`config.mk`:
```
export PLATFORM = asap7
export DESIGN_NAME = pc_redirect_unit_flat
export DESIGN_NICKNAME = d
export VERILOG_FILES = /design/src/rtl/pc_pkg.sv /design/src/rtl/pc_redirect_unit_if.sv /design/src/rtl/pc_redirect_unit_sat_counter.sv /design/src/rtl/pc_redirect_unit.sv /design/src/flat_wrapper.sv
export SDC_FILE = /design/constraint.sdc
export NUM_CORES = 1
export LEC_CHECK = 0
export BUFFER_PORTS_ARGS = -buffer_cell BUFx4_ASAP7_75t_R
export CAP_MARGIN = 20
export CELL_PAD_IN_SITES_DETAIL_PLACEMENT = 0
export CELL_PAD_IN_SITES_GLOBAL_PLACEMENT = 1
export CORE_MARGIN = 2.5
export CORE_UTILIZATION = 35
export CORNER = BC
export CTS_BUF_LIST = BUFx8_ASAP7_75t_R BUFx16f_ASAP7_75t_R
export DETAILED_ROUTE_END_ITERATION = 10
export MAX_ROUTING_LAYER = M5
export PLACE_DENSITY = 0.85
export SYNTH_ARGS = -nofsm -noshare
export SYNTH_HDL_FRONTEND = slang
export SYNTH_SLANG_ARGS = --single-unit
export TNS_END_PERCENT = 5
```
`constraint.sdc`:
```
# times in ps, capacitances in fF
create_clock -name Clk -period 290 [get_ports Clk]
set_input_delay 87 -clock Clk [delete_from_list [all_inputs] [get_ports Clk]]
set_output_delay 87 -clock Clk [all_outputs]
set_load 3 [all_outputs]
```
`src/rtl/pc_pkg.sv`:
```
// Shared types and constants for the PC/redirect slice of the 5-stage MIPS datapath.
package pc_pkg;

  localparam int unsigned PC_W        = 32;
  localparam int unsigned INSTR_BYTES = 4;
  localparam int unsigned FCNT_W      = 3;

  typedef enum logic {
    RUN,
    FLUSH
  } state_e;

  // Instruction fetches are word-aligned; the low two bits of a target are dropped.
  function automatic logic [PC_W-1:0] align_pc(input logic [PC_W-1:0] addr);
    return {addr[PC_W-1:2], 2'b00};
  endfunction

  function automatic logic is_misaligned(input logic [PC_W-1:0] addr);
    return |addr[1:0];
  endfunction

endpackage

```
`src/rtl/pc_redirect_unit_if.sv`:
```
// Redirect inputs from the branch/jump logic and fetch-side outputs of the PC unit.
interface pc_redirect_unit_if
  import pc_pkg::*;
#(
  parameter int unsigned CNT_W = 16
);

  logic            BranchTaken;
  logic [PC_W-1:0] BranchTarget;
  logic            Jump;
  logic [PC_W-1:0] JumpTarget;
  logic            Stall;
  logic [PC_W-1:0] PC;
  logic [PC_W-1:0] PCPlus4;
  logic            Flush;
  logic            Redirect;
  logic            MisalignErr;
  logic [CNT_W-1:0] RedirCount;

  modport master (
    output BranchTaken, BranchTarget, Jump, JumpTarget, Stall,
    input  PC, PCPlus4, Flush, Redirect, MisalignErr, RedirCount
  );

  modport slave (
    input  BranchTaken, BranchTarget, Jump, JumpTarget, Stall,
    output PC, PCPlus4, Flush, Redirect, MisalignErr, RedirCount
  );

endinterface

```
`src/rtl/pc_redirect_unit_sat_counter.sv`:
```
// Saturating up-counter with synchronous clear; holds at all-ones instead of wrapping.
module sat_counter #(
  parameter int unsigned Width = 16
) (
  input  logic             clk_i,
  input  logic             clr_i,
  input  logic             inc_i,
  output logic [Width-1:0] count_o
);

  logic [Width-1:0] count_q;
  logic [Width-1:0] count_d;

  always_comb begin
    count_d = count_q;
    if (inc_i && (count_q != '1)) begin
      count_d = count_q + 1'b1;
    end
  end

  always_ff @(posedge clk_i) begin
    if (clr_i) begin
      count_q <= '0;
    end else begin
      count_q <= count_d;
    end
  end

  assign count_o = count_q;

endmodule

```
`src/rtl/pc_redirect_unit.sv`:
```
// PC register with branch/jump redirect, wrong-path flush FSM and redirect statistics.
module pc_redirect_unit
  import pc_pkg::*;
#(
  parameter logic [PC_W-1:0] RESET_PC     = 32'h0000_0000,
  parameter int unsigned     FLUSH_CYCLES = 2,
  parameter int unsigned     CNT_W        = 16
) (
  input logic               Clk,
  input logic               Reset,
  pc_redirect_unit_if.slave bus
);

  localparam logic [FCNT_W-1:0] FlushInit = FCNT_W'(FLUSH_CYCLES - 1);

  state_e            state_q, state_d;
  logic [FCNT_W-1:0] fcnt_q, fcnt_d;
  logic [PC_W-1:0]   pc_q, pc_d;
  logic [PC_W-1:0]   pc_plus4;
  logic [PC_W-1:0]   target;
  logic              redir;
  logic              redirect_q;
  logic              misalign_q, misalign_d;

  // Branch beats jump when both fire; either one overrides a stall.
  assign redir    = bus.BranchTaken | bus.Jump;
  assign target   = bus.BranchTaken ? bus.BranchTarget : bus.JumpTarget;
  assign pc_plus4 = pc_q + PC_W'(INSTR_BYTES);

  always_comb begin
    pc_d       = pc_plus4;
    misalign_d = misalign_q;
    if (redir) begin
      pc_d       = align_pc(target);
      misalign_d = misalign_q | is_misaligned(target);
    end else if (bus.Stall) begin
      pc_d = pc_q;
    end
  end

  always_comb begin
    state_d = state_q;
    fcnt_d  = fcnt_q;
    unique case (state_q)
      RUN: begin
        if (redir) begin
          state_d = FLUSH;
          fcnt_d  = FlushInit;
        end
      end
      FLUSH: begin
        // A new redirect restarts the squash window for the new wrong path.
        if (redir) begin
          fcnt_d = FlushInit;
        end else if (fcnt_q != '0) begin
          fcnt_d = fcnt_q - 1'b1;
        end else begin
          state_d = RUN;
        end
      end
    endcase
  end

  always_ff @(posedge Clk) begin
    if (Reset) begin
      state_q    <= RUN;
      fcnt_q     <= '0;
      pc_q       <= RESET_PC;
      redirect_q <= 1'b0;
      misalign_q <= 1'b0;
    end else begin
      state_q    <= state_d;
      fcnt_q     <= fcnt_d;
      pc_q       <= pc_d;
      redirect_q <= redir;
      misalign_q <= misalign_d;
    end
  end

  sat_counter #(
    .Width (CNT_W)
  ) u_redir_cnt (
    .clk_i   (Clk),
    .clr_i   (Reset),
    .inc_i   (redir),
    .count_o (bus.RedirCount)
  );

  assign bus.PC          = pc_q;
  assign bus.PCPlus4     = pc_plus4;
  assign bus.Flush       = (state_q == FLUSH);
  assign bus.Redirect    = redirect_q;
  assign bus.MisalignErr = misalign_q;

endmodule

```
`src/flat_wrapper.sv`:
```
// flat-port wrapper written by rule: the top's interface ports become plain ports
module pc_redirect_unit_flat import pc_pkg::*;
#(
  parameter logic [PC_W-1:0] RESET_PC     = 32'h0000_0000,
  parameter int unsigned     FLUSH_CYCLES = 2,
  parameter int unsigned     CNT_W        = 16
)
  (Clk, Reset, bus_BranchTaken, bus_BranchTarget, bus_Jump, bus_JumpTarget, bus_Stall, bus_PC, bus_PCPlus4, bus_Flush, bus_Redirect, bus_MisalignErr, bus_RedirCount);
  pc_redirect_unit_if #(.CNT_W(CNT_W)) bus_i ();
  input logic Clk;
  input logic Reset;
  input wire logic [$bits(bus_i.BranchTaken)-1:0] bus_BranchTaken;
  input wire logic [$bits(bus_i.BranchTarget)-1:0] bus_BranchTarget;
  input wire logic [$bits(bus_i.Jump)-1:0] bus_Jump;
  input wire logic [$bits(bus_i.JumpTarget)-1:0] bus_JumpTarget;
  input wire logic [$bits(bus_i.Stall)-1:0] bus_Stall;
  output wire logic [$bits(bus_i.PC)-1:0] bus_PC;
  output wire logic [$bits(bus_i.PCPlus4)-1:0] bus_PCPlus4;
  output wire logic [$bits(bus_i.Flush)-1:0] bus_Flush;
  output wire logic [$bits(bus_i.Redirect)-1:0] bus_Redirect;
  output wire logic [$bits(bus_i.MisalignErr)-1:0] bus_MisalignErr;
  output wire logic [$bits(bus_i.RedirCount)-1:0] bus_RedirCount;
  assign bus_i.BranchTaken = bus_BranchTaken;
  assign bus_i.BranchTarget = bus_BranchTarget;
  assign bus_i.Jump = bus_Jump;
  assign bus_i.JumpTarget = bus_JumpTarget;
  assign bus_i.Stall = bus_Stall;
  assign bus_PC = bus_i.PC;
  assign bus_PCPlus4 = bus_i.PCPlus4;
  assign bus_Flush = bus_i.Flush;
  assign bus_Redirect = bus_i.Redirect;
  assign bus_MisalignErr = bus_i.MisalignErr;
  assign bus_RedirCount = bus_i.RedirCount;
  pc_redirect_unit #(.RESET_PC(RESET_PC), .FLUSH_CYCLES(FLUSH_CYCLES), .CNT_W(CNT_W)) u_core (.Clk(Clk), .Reset(Reset), .bus(bus_i));
endmodule
```
# After elaboration in Yosys (flattened, before gate mapping)
# Index checks and enable logic that the tools add are counted.
# totals
in_bits	69
word_cells	33
regBits	54
# op_classes
n_eq_ne	4
reduce_logical	5
mux	11
n_addsub	3
bitwise	3
# op_table
op	count
two-way mux 32 bit	3
adder 32 x 3 -> 32 bit, second input constant	1
adder 16 x 1 -> 16 bit, second input constant	1
!= test 16 bit, second input constant	1
two-way mux 3 bit	3
one-hot mux 3 bit (2 select lines)	1
!= test 2 x 1 -> 1 bit, second input constant	2
OR reduction 2 bit	2
two-way mux 1 bit	3
!= test 3 bit, second input constant	1
nonzero test 3 bit	1
subtractor 3 x 1 -> 3 bit, second input constant	1
bitwise OR 1 bit	2
one-hot mux 1 bit (2 select lines)	1
AND reduction 2 bit	1
logical AND 1 bit	1
inverter 1 bit	1

# Longest topological paths before layout
# Gate-level depths: netlist (run 1).
# depth
depth_word	4
mapped_depth	7

# By module
# Synthesis (run 1) repeated with hierarchy kept, for this count alone.
# unflattened
cells_unflattened	475
hier_area_um2	58.058
# by_module_without_submodules
module	instances	cells_per_inst	seq_area_each_um2	area_per_inst_um2
pc_redirect_unit	1	380	10.498	45.271
sat_counter	1	95	4.666	12.787

# Least setup slack after synthesis (run 1)
# Ideal clock, no wire load.
# synth_timing
path_type	flip-flop to output port
from	register u_core.pc_q[2], in the netlist u_core.bus.PC[2]
to	output bus_PCPlus4[25]
path_stages_with_launch	8
n_path_buf	2
setup_slack_ps	-18.9
arrival_time_ps	221.9
required_time_ps	203.0
path_cell_list	DFFHQNx1 -> OR5x1 -> BUFx6f -> OR4x1 -> BUFx3 -> OR4x1 -> NAND2x1 -> AND2x2
# synth_via
elab_chain_len	1
# synth_rtl
element	line_no	text
from (decl)	pc_redirect_unit.sv:18	logic [PC_W-1:0] pc_q, pc_d;
from (signal assigned)	pc_redirect_unit.sv:74	pc_q <= pc_d;
adder 32 x 3 -> 32 bit	pc_redirect_unit.sv:28	assign pc_plus4 = pc_q + PC_W'(INSTR_BYTES);
to (decl)	flat_wrapper.sv:18	output wire logic [$bits(bus_i.PCPlus4)-1:0] bus_PCPlus4;
# Every way passes these cells.

# Worst setup path in the final report (run 1)
# layout_timing
from	register u_core.pc_q[6], in the netlist u_core.bus.PC[6]
to	output bus_PCPlus4[31]
# Same word-level chain as after synthesis.

==> results of run 1 <==
## worst register-to-register path: stages (launching register included)
cell	delay (ps)
DFFHQNx1	39
OR5x1	40
BUFx6f	20
OR4x1	35
BUFx6f	20
OR5x1	32
AND3x1	16
NOR3x1	10
## power by group
part	internal [uW]	switching, uW	leakage [uW]	total, uW
clock network	98.4	94.5	0.00104	193
registers	288	13.8	0.00844	302
logic	149	121	0.0409	270
## metrics by stage
| step | worst slack [ps] | utilization | cell area (um^2) | setup TNS [ps] | std cells |
|---|---|---|---|---|---|
| after global placement | 0.7175 | 0.4914 | 74.47 | 0 | 714 |
| after global routing | -42.85 | 0.5043 | 76.43 | -693.6 | 723 |
| after CTS | -36.73 | 0.5032 | 76.27 | -570.9 | 723 |
| final | -38.28 | 0.5043 | 76.43 | -579.9 | 723 |
| after floorplan | -13.04 | - | 55.27 | -36.41 | 463 |
| after detailed placement | -1.016 | 0.4914 | 74.47 | -1.971 | 714 |
## synthesized netlist by cell type, drive strengths merged (6+ instances only)
master / count
NOR2: 15
AO221: 10
INV: 68
OAI21: 14
OA211: 23
AO21: 31
AO32: 7
AND2: 25
AOI221: 9
OA21: 17
OR2: 17
NAND2: 17
OR4: 18
OR3: 24
BUF: 32
OR5: 11
DFFHQN: 52
AND3: 12
AOI21: 6
XNOR2: 25
## kinds of logic (layout without fill, tap and decap cells)
| kind of cell | Yosys count | count (layout) |
|---|---|---|
| xor+xnor | 26 | 26 |
| simple gates | 150 | 150 |
| compound gates | 131 | 131 |
| buf+inv | 100 | 270 |
| flops | 52 | 52 |
| other cells | 1 | 4 |
## final cells by class
type | count | area share
Sequential cell | 52 | 0.1986
Clock inverter | 2 | 0.002289
Tap cell | 90 | 0.03434
Timing Repair Buffer | 194 | 0.2545
Multi-Input combinational cell | 307 | 0.4554
Inverter | 68 | 0.03892
Clock buffer | 6 | 0.01374
Tie cell | 4 | 0.002289
## registers in the layout, summed over array words and instances, names as in the netlist
name                        cells
u_core.bus.Flush                1
u_core.u_redir_cnt.count_o     16
u_core.fcnt_q                   3
u_core.bus.PC                  30
u_core.bus.MisalignErr          1
u_core.bus.Redirect             1
## worst paths after layout
check	cells past startpoint	start	slack, ps	to
min reg2reg	1	u_core.u_redir_cnt.count_o[9]$_SDFFE_PP0P_	41	u_core.u_redir_cnt.count_o[9]$_SDFFE_PP0P_
max reg2reg	7	u_core.bus.PC[6]$_SDFFE_PP0P_	67	u_core.bus.PC[26]$_SDFFE_PP0P_
min	1	u_core.u_redir_cnt.count_o[9]$_SDFFE_PP0P_	41	u_core.u_redir_cnt.count_o[9]$_SDFFE_PP0P_
max	6	u_core.bus.PC[6]$_SDFFE_PP0P_	-38	bus_PCPlus4[31]
## routing by layer
layer,wire length [um],global-route usage,vias to the layer above
M7,0,-,-
M6,0,-,0
M5,113,0.02373,0
M4,300,0.05294,94
M3,760,0.1242,362
M2,599,0.1348,2667
M1,-,-,1961
## repair_timing
| item | CTS | global route |
|---|---|---|
| setup endpoints to repair | 24 | 25 |
| setup buffers | 1 | 0 |
| pin swaps | 9 | 2 |
| gates resized for setup | 13 | 5 |
==> impl_metrics.toml, run 1 <==
[layout]
area_growth_pct = 38.79
multi_input_area_um2 = 34.80
drive_gt1_frac = 0.5134
most_common_cell_after_layout_fill_and_taps_aside = "BUFx4"
layout_common_cells = "BUFx4, INVx1, DFFHQNx1"
layout.area.seq_um2 = 15.18
insertedDiodeCount = 0
num-nets-final = 701
number_of_fillers_in_the_final_layout = 798

[global_routing]
global_route.usage.total = 0.08867
maximum_number_of_pins_on_one_net_before_global_route_repair = 27
grt_pass1_wl_um = 2664
grt.overflow.total = 0
via_count_of_the_first_global_routing_pass = 4817

[worst_setup_path]
critPathKind = "flop to output port"
crit_path_cell_trace = "OR5x1, BUFx6f, OR3x2, OR4x1, XNOR2x2, BUFx4"
cp.required_ps = 203
cp.arrival_ps = 241
cp_max_fo = 9
startpoint_type = "flop"
path_delay_family = "simple AND/OR/NAND/NOR gates"
critical-path-max-stage-delay_ps = 39
worstSetupEndpointType = "output port"
path_buf_inv = 2
cpMaxStageDelayCell = "OR5x1"

[pwr]
pwr_density_cell_nw_per_um2 = 10000
p_total_uw = 764.6
power_leakage_uw = 0.05041
worst_vdd_drop_v = 0.003905

[run_status]
violations = "setup timing"
status = "complete, but fails checks"

[timing]
finalSetupViolCount = 22
worst_slew_margin_rel = 0.7571
fin_worst_skew_ps = 2.985
max_freq_mhz = 3046
finalWorstSetupSlack_ps = -38.28
min_period_ps = 328.3
tightest_slew_ps = 77.73
timing.final.crit_share = 1.132
hold_viol = 0
rsz_0062_raised_after_global_routing = "yes"
slew_viol_final = 0
fin_hold_ws_ps = 41.28

[routing]
wirelength_um = 1774
drtAntennaViolNets = 0
drt_first_pass_iters = 4
drt_drc_violations_left = 0
num_vias = 5084
avgViaCountPerCell = 7.032
routedWlPerCell_um = 2.454
drtIter0Drc = 229

[yosys]
synth.ff_latch_count = 52
synthesis.area_um2 = 55.07
most_area_hungry_cell_type_in_the_yosys_netlist = "DFFHQNx1"
synth-xor-area-share = 0.07572
synth_comb_area_leader = "compound AO/OA/AOI/OAI gates"
async_flop_share = 0
yosys.area_share.simple = 0.2600
synth_flop_cell = "DFFHQNx1"
post_synthesis_cell_type_count = 35
yosys-top-cells-area = "DFFHQNx1, XNOR2x2, INVx1"
synth.top_cell.area_share = 0.2754
syn_area_per_cell_um2 = 0.1197
synth_compound_area_frac = 0.2896
synthAdderAreaFrac = 0
syn_inst = 460
seq_area_frac_synth = 0.2754
yosys_warnings = 1

[hold_path]
worst_hold_path_type = "flop to flop"

[floorplanning]
floorplan.die.width_um = 17.54
row_count = 45
dieHeight_um = 17.54
floorplan.io_pins = 152
die-area_um2 = 307.8
initial_utilization = 0.3634
coreArea_um2 = 151.6

[cts]
tritoncts = "built"
cts_inserted_buffers = 5
cts_htree_levels = 2
numClockSinks = 52
cts.reportedPaths.clkPinSlew_ps = 17
cts.root.buffer_cell = "BUFx8"
cts.hold.buffers_added = 0
clk-insertion-delay-late_ps = 39
cts.path.max_buffers = 2

[placed_design]
place_hpwl_um = 1466
port_bufs = 147
gp_congestion = 0.6407

[job]
drv_cap = 0
No activity file was read; power rests on OpenSTA's default activity.
==> run 2: changes to the inputs <==
--- a/config.mk
+++ b/config.mk
@@ -9,13 +9,14 @@
 export CAP_MARGIN = 20
 export CELL_PAD_IN_SITES_DETAIL_PLACEMENT = 0
 export CELL_PAD_IN_SITES_GLOBAL_PLACEMENT = 1
+export CORE_ASPECT_RATIO = 1.75
 export CORE_MARGIN = 2.5
 export CORE_UTILIZATION = 35
 export CORNER = BC
 export CTS_BUF_LIST = BUFx8_ASAP7_75t_R BUFx16f_ASAP7_75t_R
 export DETAILED_ROUTE_END_ITERATION = 10
-export MAX_ROUTING_LAYER = M5
 export PLACE_DENSITY = 0.85
+export REMOVE_ABC_BUFFERS = 1
 export SYNTH_ARGS = -nofsm -noshare
 export SYNTH_HDL_FRONTEND = slang
 export SYNTH_SLANG_ARGS = --single-unit
==> run 2 against run 1 <==
The flow still finishes with violations (setup timing). Register-to-register slack worse by 7 ps. Worst setup slack better by 3.6 ps. Core utilization is 1.1 points higher. Power is 2.3% higher. Cell count is 5.3% higher. Critical endpoint is now bus_PCPlus4[24]. Clock skew is 0.17 ps higher. Clock power is 6% higher. Wire length is 6.3% higher. Die area is 1.6% higher.
==> impl_metrics.toml, run 2 (synthesized netlist as in run 1, its figures left out) <==
[pwr]
pwr_density_cell_nw_per_um2 = 9984
swShare = 0.2957
worst_vdd_drop_v = 0.003225
p_seq_frac = 0.385
p_int_uw = 551.1
p_total_uw = 782.5
comb_power_share = 0.353
clkPwrFrac = 0.262
power_leakage_uw = 0.05225
total_switching_power_uw = 231.4

[timing]
fin_worst_skew_ps = 3.156
finalWorstSetupSlack_ps = -34.67
max_freq_mhz = 3080
timing.final.crit_share = 1.120
rsz_0062_raised_after_global_routing = "yes"
fin_hold_ws_ps = 43.13
worst_slew_margin_rel = 0.7991
finalSetupViolCount = 24
tightest_slew_ps = 64.29
hold_viol = 0
slew_viol_final = 0
min_period_ps = 324.7

[layout]
number_of_fillers_in_the_final_layout = 839
layout.cells.non_filler = 761
insertedDiodeCount = 0
most_common_cell_after_layout_fill_and_taps_aside = "BUFx4"
largest_register_ffs = 30
drive_gt1_frac = 0.5133
area_growth_pct = 42.33
num-nets-final = 709
layout_common_cells = "BUFx4, INVx1, DFFHQNx1"

[worst_setup_path]
startpoint_type = "flop"
worstSetupEndpointType = "output port"
cp_max_fo = 5
cp.required_ps = 203
critPathKind = "flop to output port"
cp.arrival_ps = 238

[cts]
cts_htree_levels = 2
numClockSinks = 52
tritoncts = "built"
cts_inserted_buffers = 5
cts.hold.buffers_added = 0
clk-insertion-delay-late_ps = 39
cts.root.buffer_cell = "BUFx8"
cts.reportedPaths.clkPinSlew_ps = 15
cts.path.max_buffers = 2

[routing]
drt_drc_violations_left = 0
wirelength_um = 1885
drt_first_pass_iters = 3
drtIter0Drc = 104
num_vias = 5074
avgViaCountPerCell = 6.668
routedWlPerCell_um = 2.477
drtAntennaViolNets = 0

[floorplanning]
coreArea_um2 = 152.2
floorplan.io_pins = 152
floorplan.die.width_um = 14.48
die-area_um2 = 312.7
initial_utilization = 0.3618
dieHeight_um = 21.59
row_count = 60

[global_routing]
maximum_number_of_pins_on_one_net_before_global_route_repair = 29
via_count_of_the_first_global_routing_pass = 4947
global_route.usage.total = 0.07036
grt.overflow.total = 0
grt_pass1_wl_um = 2765

[hold_path]
worst_hold_path_type = "flop to flop"

[placed_design]
pre_cts_slack_ps = -7.353
placed_cells = 745
place_hpwl_um = 1576
port_bufs = 147
gp_congestion = 0.5475

[run_status]
violations = "setup timing"
status = "complete, but fails checks"

[job]
drv_cap = 0
-- run 2: path summary, 6_finish.rpt --
kind | from | endpoint | slack [ps] | depth (start not counted)
max | u_core.bus.PC[6]$_SDFFE_PP0P_ | bus_PCPlus4[24] | -35 | 7
min | u_core.u_redir_cnt.count_o[9]$_SDFFE_PP0P_ | u_core.u_redir_cnt.count_o[9]$_SDFFE_PP0P_ | 43 | 1
max reg2reg | u_core.bus.PC[6]$_SDFFE_PP0P_ | u_core.bus.PC[20]$_SDFFE_PP0P_ | 60 | 8
min reg2reg | u_core.u_redir_cnt.count_o[9]$_SDFFE_PP0P_ | u_core.u_redir_cnt.count_o[9]$_SDFFE_PP0P_ | 43 | 1
-- run 2: per-layer routing --
layer	vias to the layer above	global-route usage	wire (um)
M5	0	0.03025	143
M4	97	0.02848	182
M1	1977	-	-
M7	-	0	0
M2	2693	0.1157	558
M6	0	0	0
M3	307	0.1644	1001
-- run 2: metrics by stage --
step / TNS, ps / area, um^2 / utilization
floorplan: -231.4 / 52.75 / -
global route: -727.0 / 78.38 / 0.5149
detailed placement: -17.39 / 75.54 / 0.4963
global placement: -13.52 / 75.54 / 0.4963
CTS: -581.5 / 78.29 / 0.5144
finish: -559.9 / 78.38 / 0.5149
-- run 2: final cells by class --
cell class	count	area [um^2]	share of cell area
clock inverters	1	0.07290	0.0009301
clock buffers	7	1.225	0.01562
flip-flops and latches	52	15.16	0.1935
inverters	68	2.974	0.03795
multi-input cells	307	34.70	0.4427
tie cells	4	0.1750	0.002232
repair buffers	202	20.57	0.2625
well taps	120	3.499	0.04464
-- run 2: power groups by stage --
stage	Combinational (uW)	Clock, uW	Sequential (uW)
floorplan	134	0	317
global placement	271	0	309
detailed placement	272	0	310
CTS	278	206	301
global route	288	213	302
finish	277	205	301
-- run 2: critical path, stage by stage (launching register included) --
cell      delay (ps)
DFFHQNx1          39
OR5x1             40
OR4x2             40
BUFx3             19
NOR3x1            11
OR2x2             16
AND2x2            14
BUFx4             19
-- run 2: repair_timing --
item | in CTS | in global routing
pin swaps | 21 | 5
resized for setup | 28 | 0
hold endpoints to repair | 0 | 0
setup endpoints to repair | 23 | 25
setup buffers | 7 | 1
==> run 3: changes to the inputs <==
--- a/config.mk
+++ b/config.mk
@@ -16,7 +16,6 @@
 export CTS_BUF_LIST = BUFx8_ASAP7_75t_R BUFx16f_ASAP7_75t_R
 export DETAILED_ROUTE_END_ITERATION = 10
 export PLACE_DENSITY = 0.85
-export REMOVE_ABC_BUFFERS = 1
 export SYNTH_ARGS = -nofsm -noshare
 export SYNTH_HDL_FRONTEND = slang
 export SYNTH_SLANG_ARGS = --single-unit
==> run 3 against run 2 <==
The flow still finishes with violations (setup timing). Hold slack got worse by 0.61 ps. Combinational power about the same. Maximum frequency about the same. Non-clock buffer count unchanged. Largest cell class unchanged. Wire length decreased by 3.3%. Sequential power about the same.
==> impl_metrics.toml, run 3 (synthesized netlist as in run 1, its figures left out) <==
[routing]
wirelength_um = 1823
wl_m3_um = 917
drt_first_pass_iters = 4
drtIter0Drc = 100
drtAntennaViolNets = 0
avgViaCountPerCell = 6.531
routedWlPerCell_um = 2.396
wl_m4_um = 180
num_vias = 4970
drt_drc_violations_left = 0
route.layer.m2.wl_um = 551

[floorplanning]
floorplan.die.width_um = 14.48
row_count = 60
die-area_um2 = 312.7
initial_utilization = 0.3618
coreArea_um2 = 152.2
dieHeight_um = 21.59
floorplan.io_pins = 152

[timing]
min_period_ps = 324.7
slew_viol_final = 0
hold_viol = 0
max_freq_mhz = 3080
rsz_0062_raised_after_global_routing = "yes"
worst_slew_margin_rel = 0.7217
fin_worst_skew_ps = 2.606
fin_hold_ws_ps = 42.51
timing.final.crit_share = 1.120
tightest_slew_ps = 89.06
finalWorstSetupSlack_ps = -34.68
finalSetupViolCount = 24

[placed_design]
port_bufs = 147
pre_cts_slack_ps = -0.2080
gp_congestion = 0.5416
place_hpwl_um = 1553

[cts]
tritoncts = "built"
cts.reportedPaths.clkPinSlew_ps = 15
clk-insertion-delay-late_ps = 39
cts_inserted_buffers = 5
cts.root.buffer_cell = "BUFx8"
cts.hold.buffers_added = 0
cts_htree_levels = 2
cts.path.max_buffers = 2
numClockSinks = 52

[global_routing]
grt_pass1_wl_um = 2701
via_count_of_the_first_global_routing_pass = 4917
global_route.usage.total = 0.06840
maximum_number_of_pins_on_one_net_before_global_route_repair = 23
grt.overflow.total = 0

[worst_setup_path]
cp.arrival_ps = 238
crit_path_cell_trace = "OR5x1, OR4x2, OR4x1, NAND2x1, AND2x2, BUFx4"
critPathKind = "flop to output port"
path_delay_family = "simple AND/OR/NAND/NOR gates"
startpoint_type = "flop"
cpMaxStageDelayCell = "OR4x2"
worstSetupEndpointType = "output port"
setup.reg_to_reg.worst_slack_ps = 67
cp_max_fo = 5
critical-path-max-stage-delay_ps = 40
crit_cells = 6
cp.required_ps = 203
path_buf_inv = 1
reg2regPathDepth = 7

[layout]
insertedDiodeCount = 0
largest_register_ffs = 30
drive_gt1_frac = 0.5195
area_growth_pct = 42.04
layout_common_cells = "BUFx4, INVx1, DFFHQNx1"
number_of_fillers_in_the_final_layout = 868
most_common_cell_after_layout_fill_and_taps_aside = "BUFx4"
num-nets-final = 709

[pwr]
worst_vdd_drop_v = 0.003474
power_leakage_uw = 0.05186
pwr_density_cell_nw_per_um2 = 9671

[run_status]
violations = "setup timing"
status = "complete, but fails checks"

[hold_path]
worst_hold_path_type = "flop to flop"
min_delay_path_depth = 1

[job]
drv_cap = 0
[run 3: changes by cell type in the layout (fill, tap and decap cells not counted), moves of 2 or more]
cell    previous run  this run
INVx3              1         3
BUFx8              7         5
NOR2x2             0         3
NOR2x1            15        12
[run 3: layout make-up]
type                    instances  area, um^2  share of cell area
clock inverters                 3      0.2187            0.002796
tie cells                       4      0.1750            0.002237
well taps                     120       3.499             0.04473
inverters                      68       2.974             0.03802
flip-flops and latches         52       15.18              0.1940
clock buffers                   5      0.8748             0.01118
multi-input cells             307       34.79              0.4447
repair buffers                202       20.51              0.2623
[run 3: final timing paths]
| path | startpoint | to |
|---|---|---|
| worst max-delay path | u_core.bus.PC[6]$_SDFFE_PP0P_ | bus_PCPlus4[25] |
| worst max register to register | u_core.bus.PC[6]$_SDFFE_PP0P_ | u_core.bus.PC[26]$_SDFFE_PP0P_ |
| worst min register to register | u_core.u_redir_cnt.count_o[9]$_SDFFE_PP0P_ | u_core.u_redir_cnt.count_o[9]$_SDFFE_PP0P_ |
| worst min-delay path | u_core.u_redir_cnt.count_o[9]$_SDFFE_PP0P_ | u_core.u_redir_cnt.count_o[9]$_SDFFE_PP0P_ |
[run 3: metal layers]
layer  track usage  vias up  share of wire
M1               -     1977              -
M2          0.1138     2607           0.30
M3          0.1492      282           0.50
M4         0.03011      102          0.099
M5         0.03956        2          0.095
M6               0        0              0
M7               0        -              0
[run 3: where the power goes]
group	switching, uW	internal, uW	leakage [uW]
logic	123	151	0.0425
registers	13.4	288	0.00844
clock network	96.8	84.0	0.000908
[run 3: stage by stage]
step | total power, uW | instances | utilization | TNS, ps | instance area, um^2
after floorplan | 466.1 | 463 | - | -36.41 | 55.27
after global placement | 580.1 | 752 | 0.5004 | 0 | 76.17
after detailed placement | 581.9 | 752 | 0.5004 | -0.2080 | 76.17
after CTS | 760.0 | 761 | 0.5120 | -671.9 | 77.93
after global routing | 778.6 | 761 | 0.5139 | -749.7 | 78.22
final | 756.5 | 761 | 0.5139 | -596.0 | 78.22
[run 3: repair_timing]
action / in CTS / in global routing
hold endpoints to repair: 0 / 0
cloned: 0 / 0
setup buffers: 1 / 0
setup endpoints to repair: 24 / 25
pin swaps: 13 / 2
resized for setup: 20 / 10
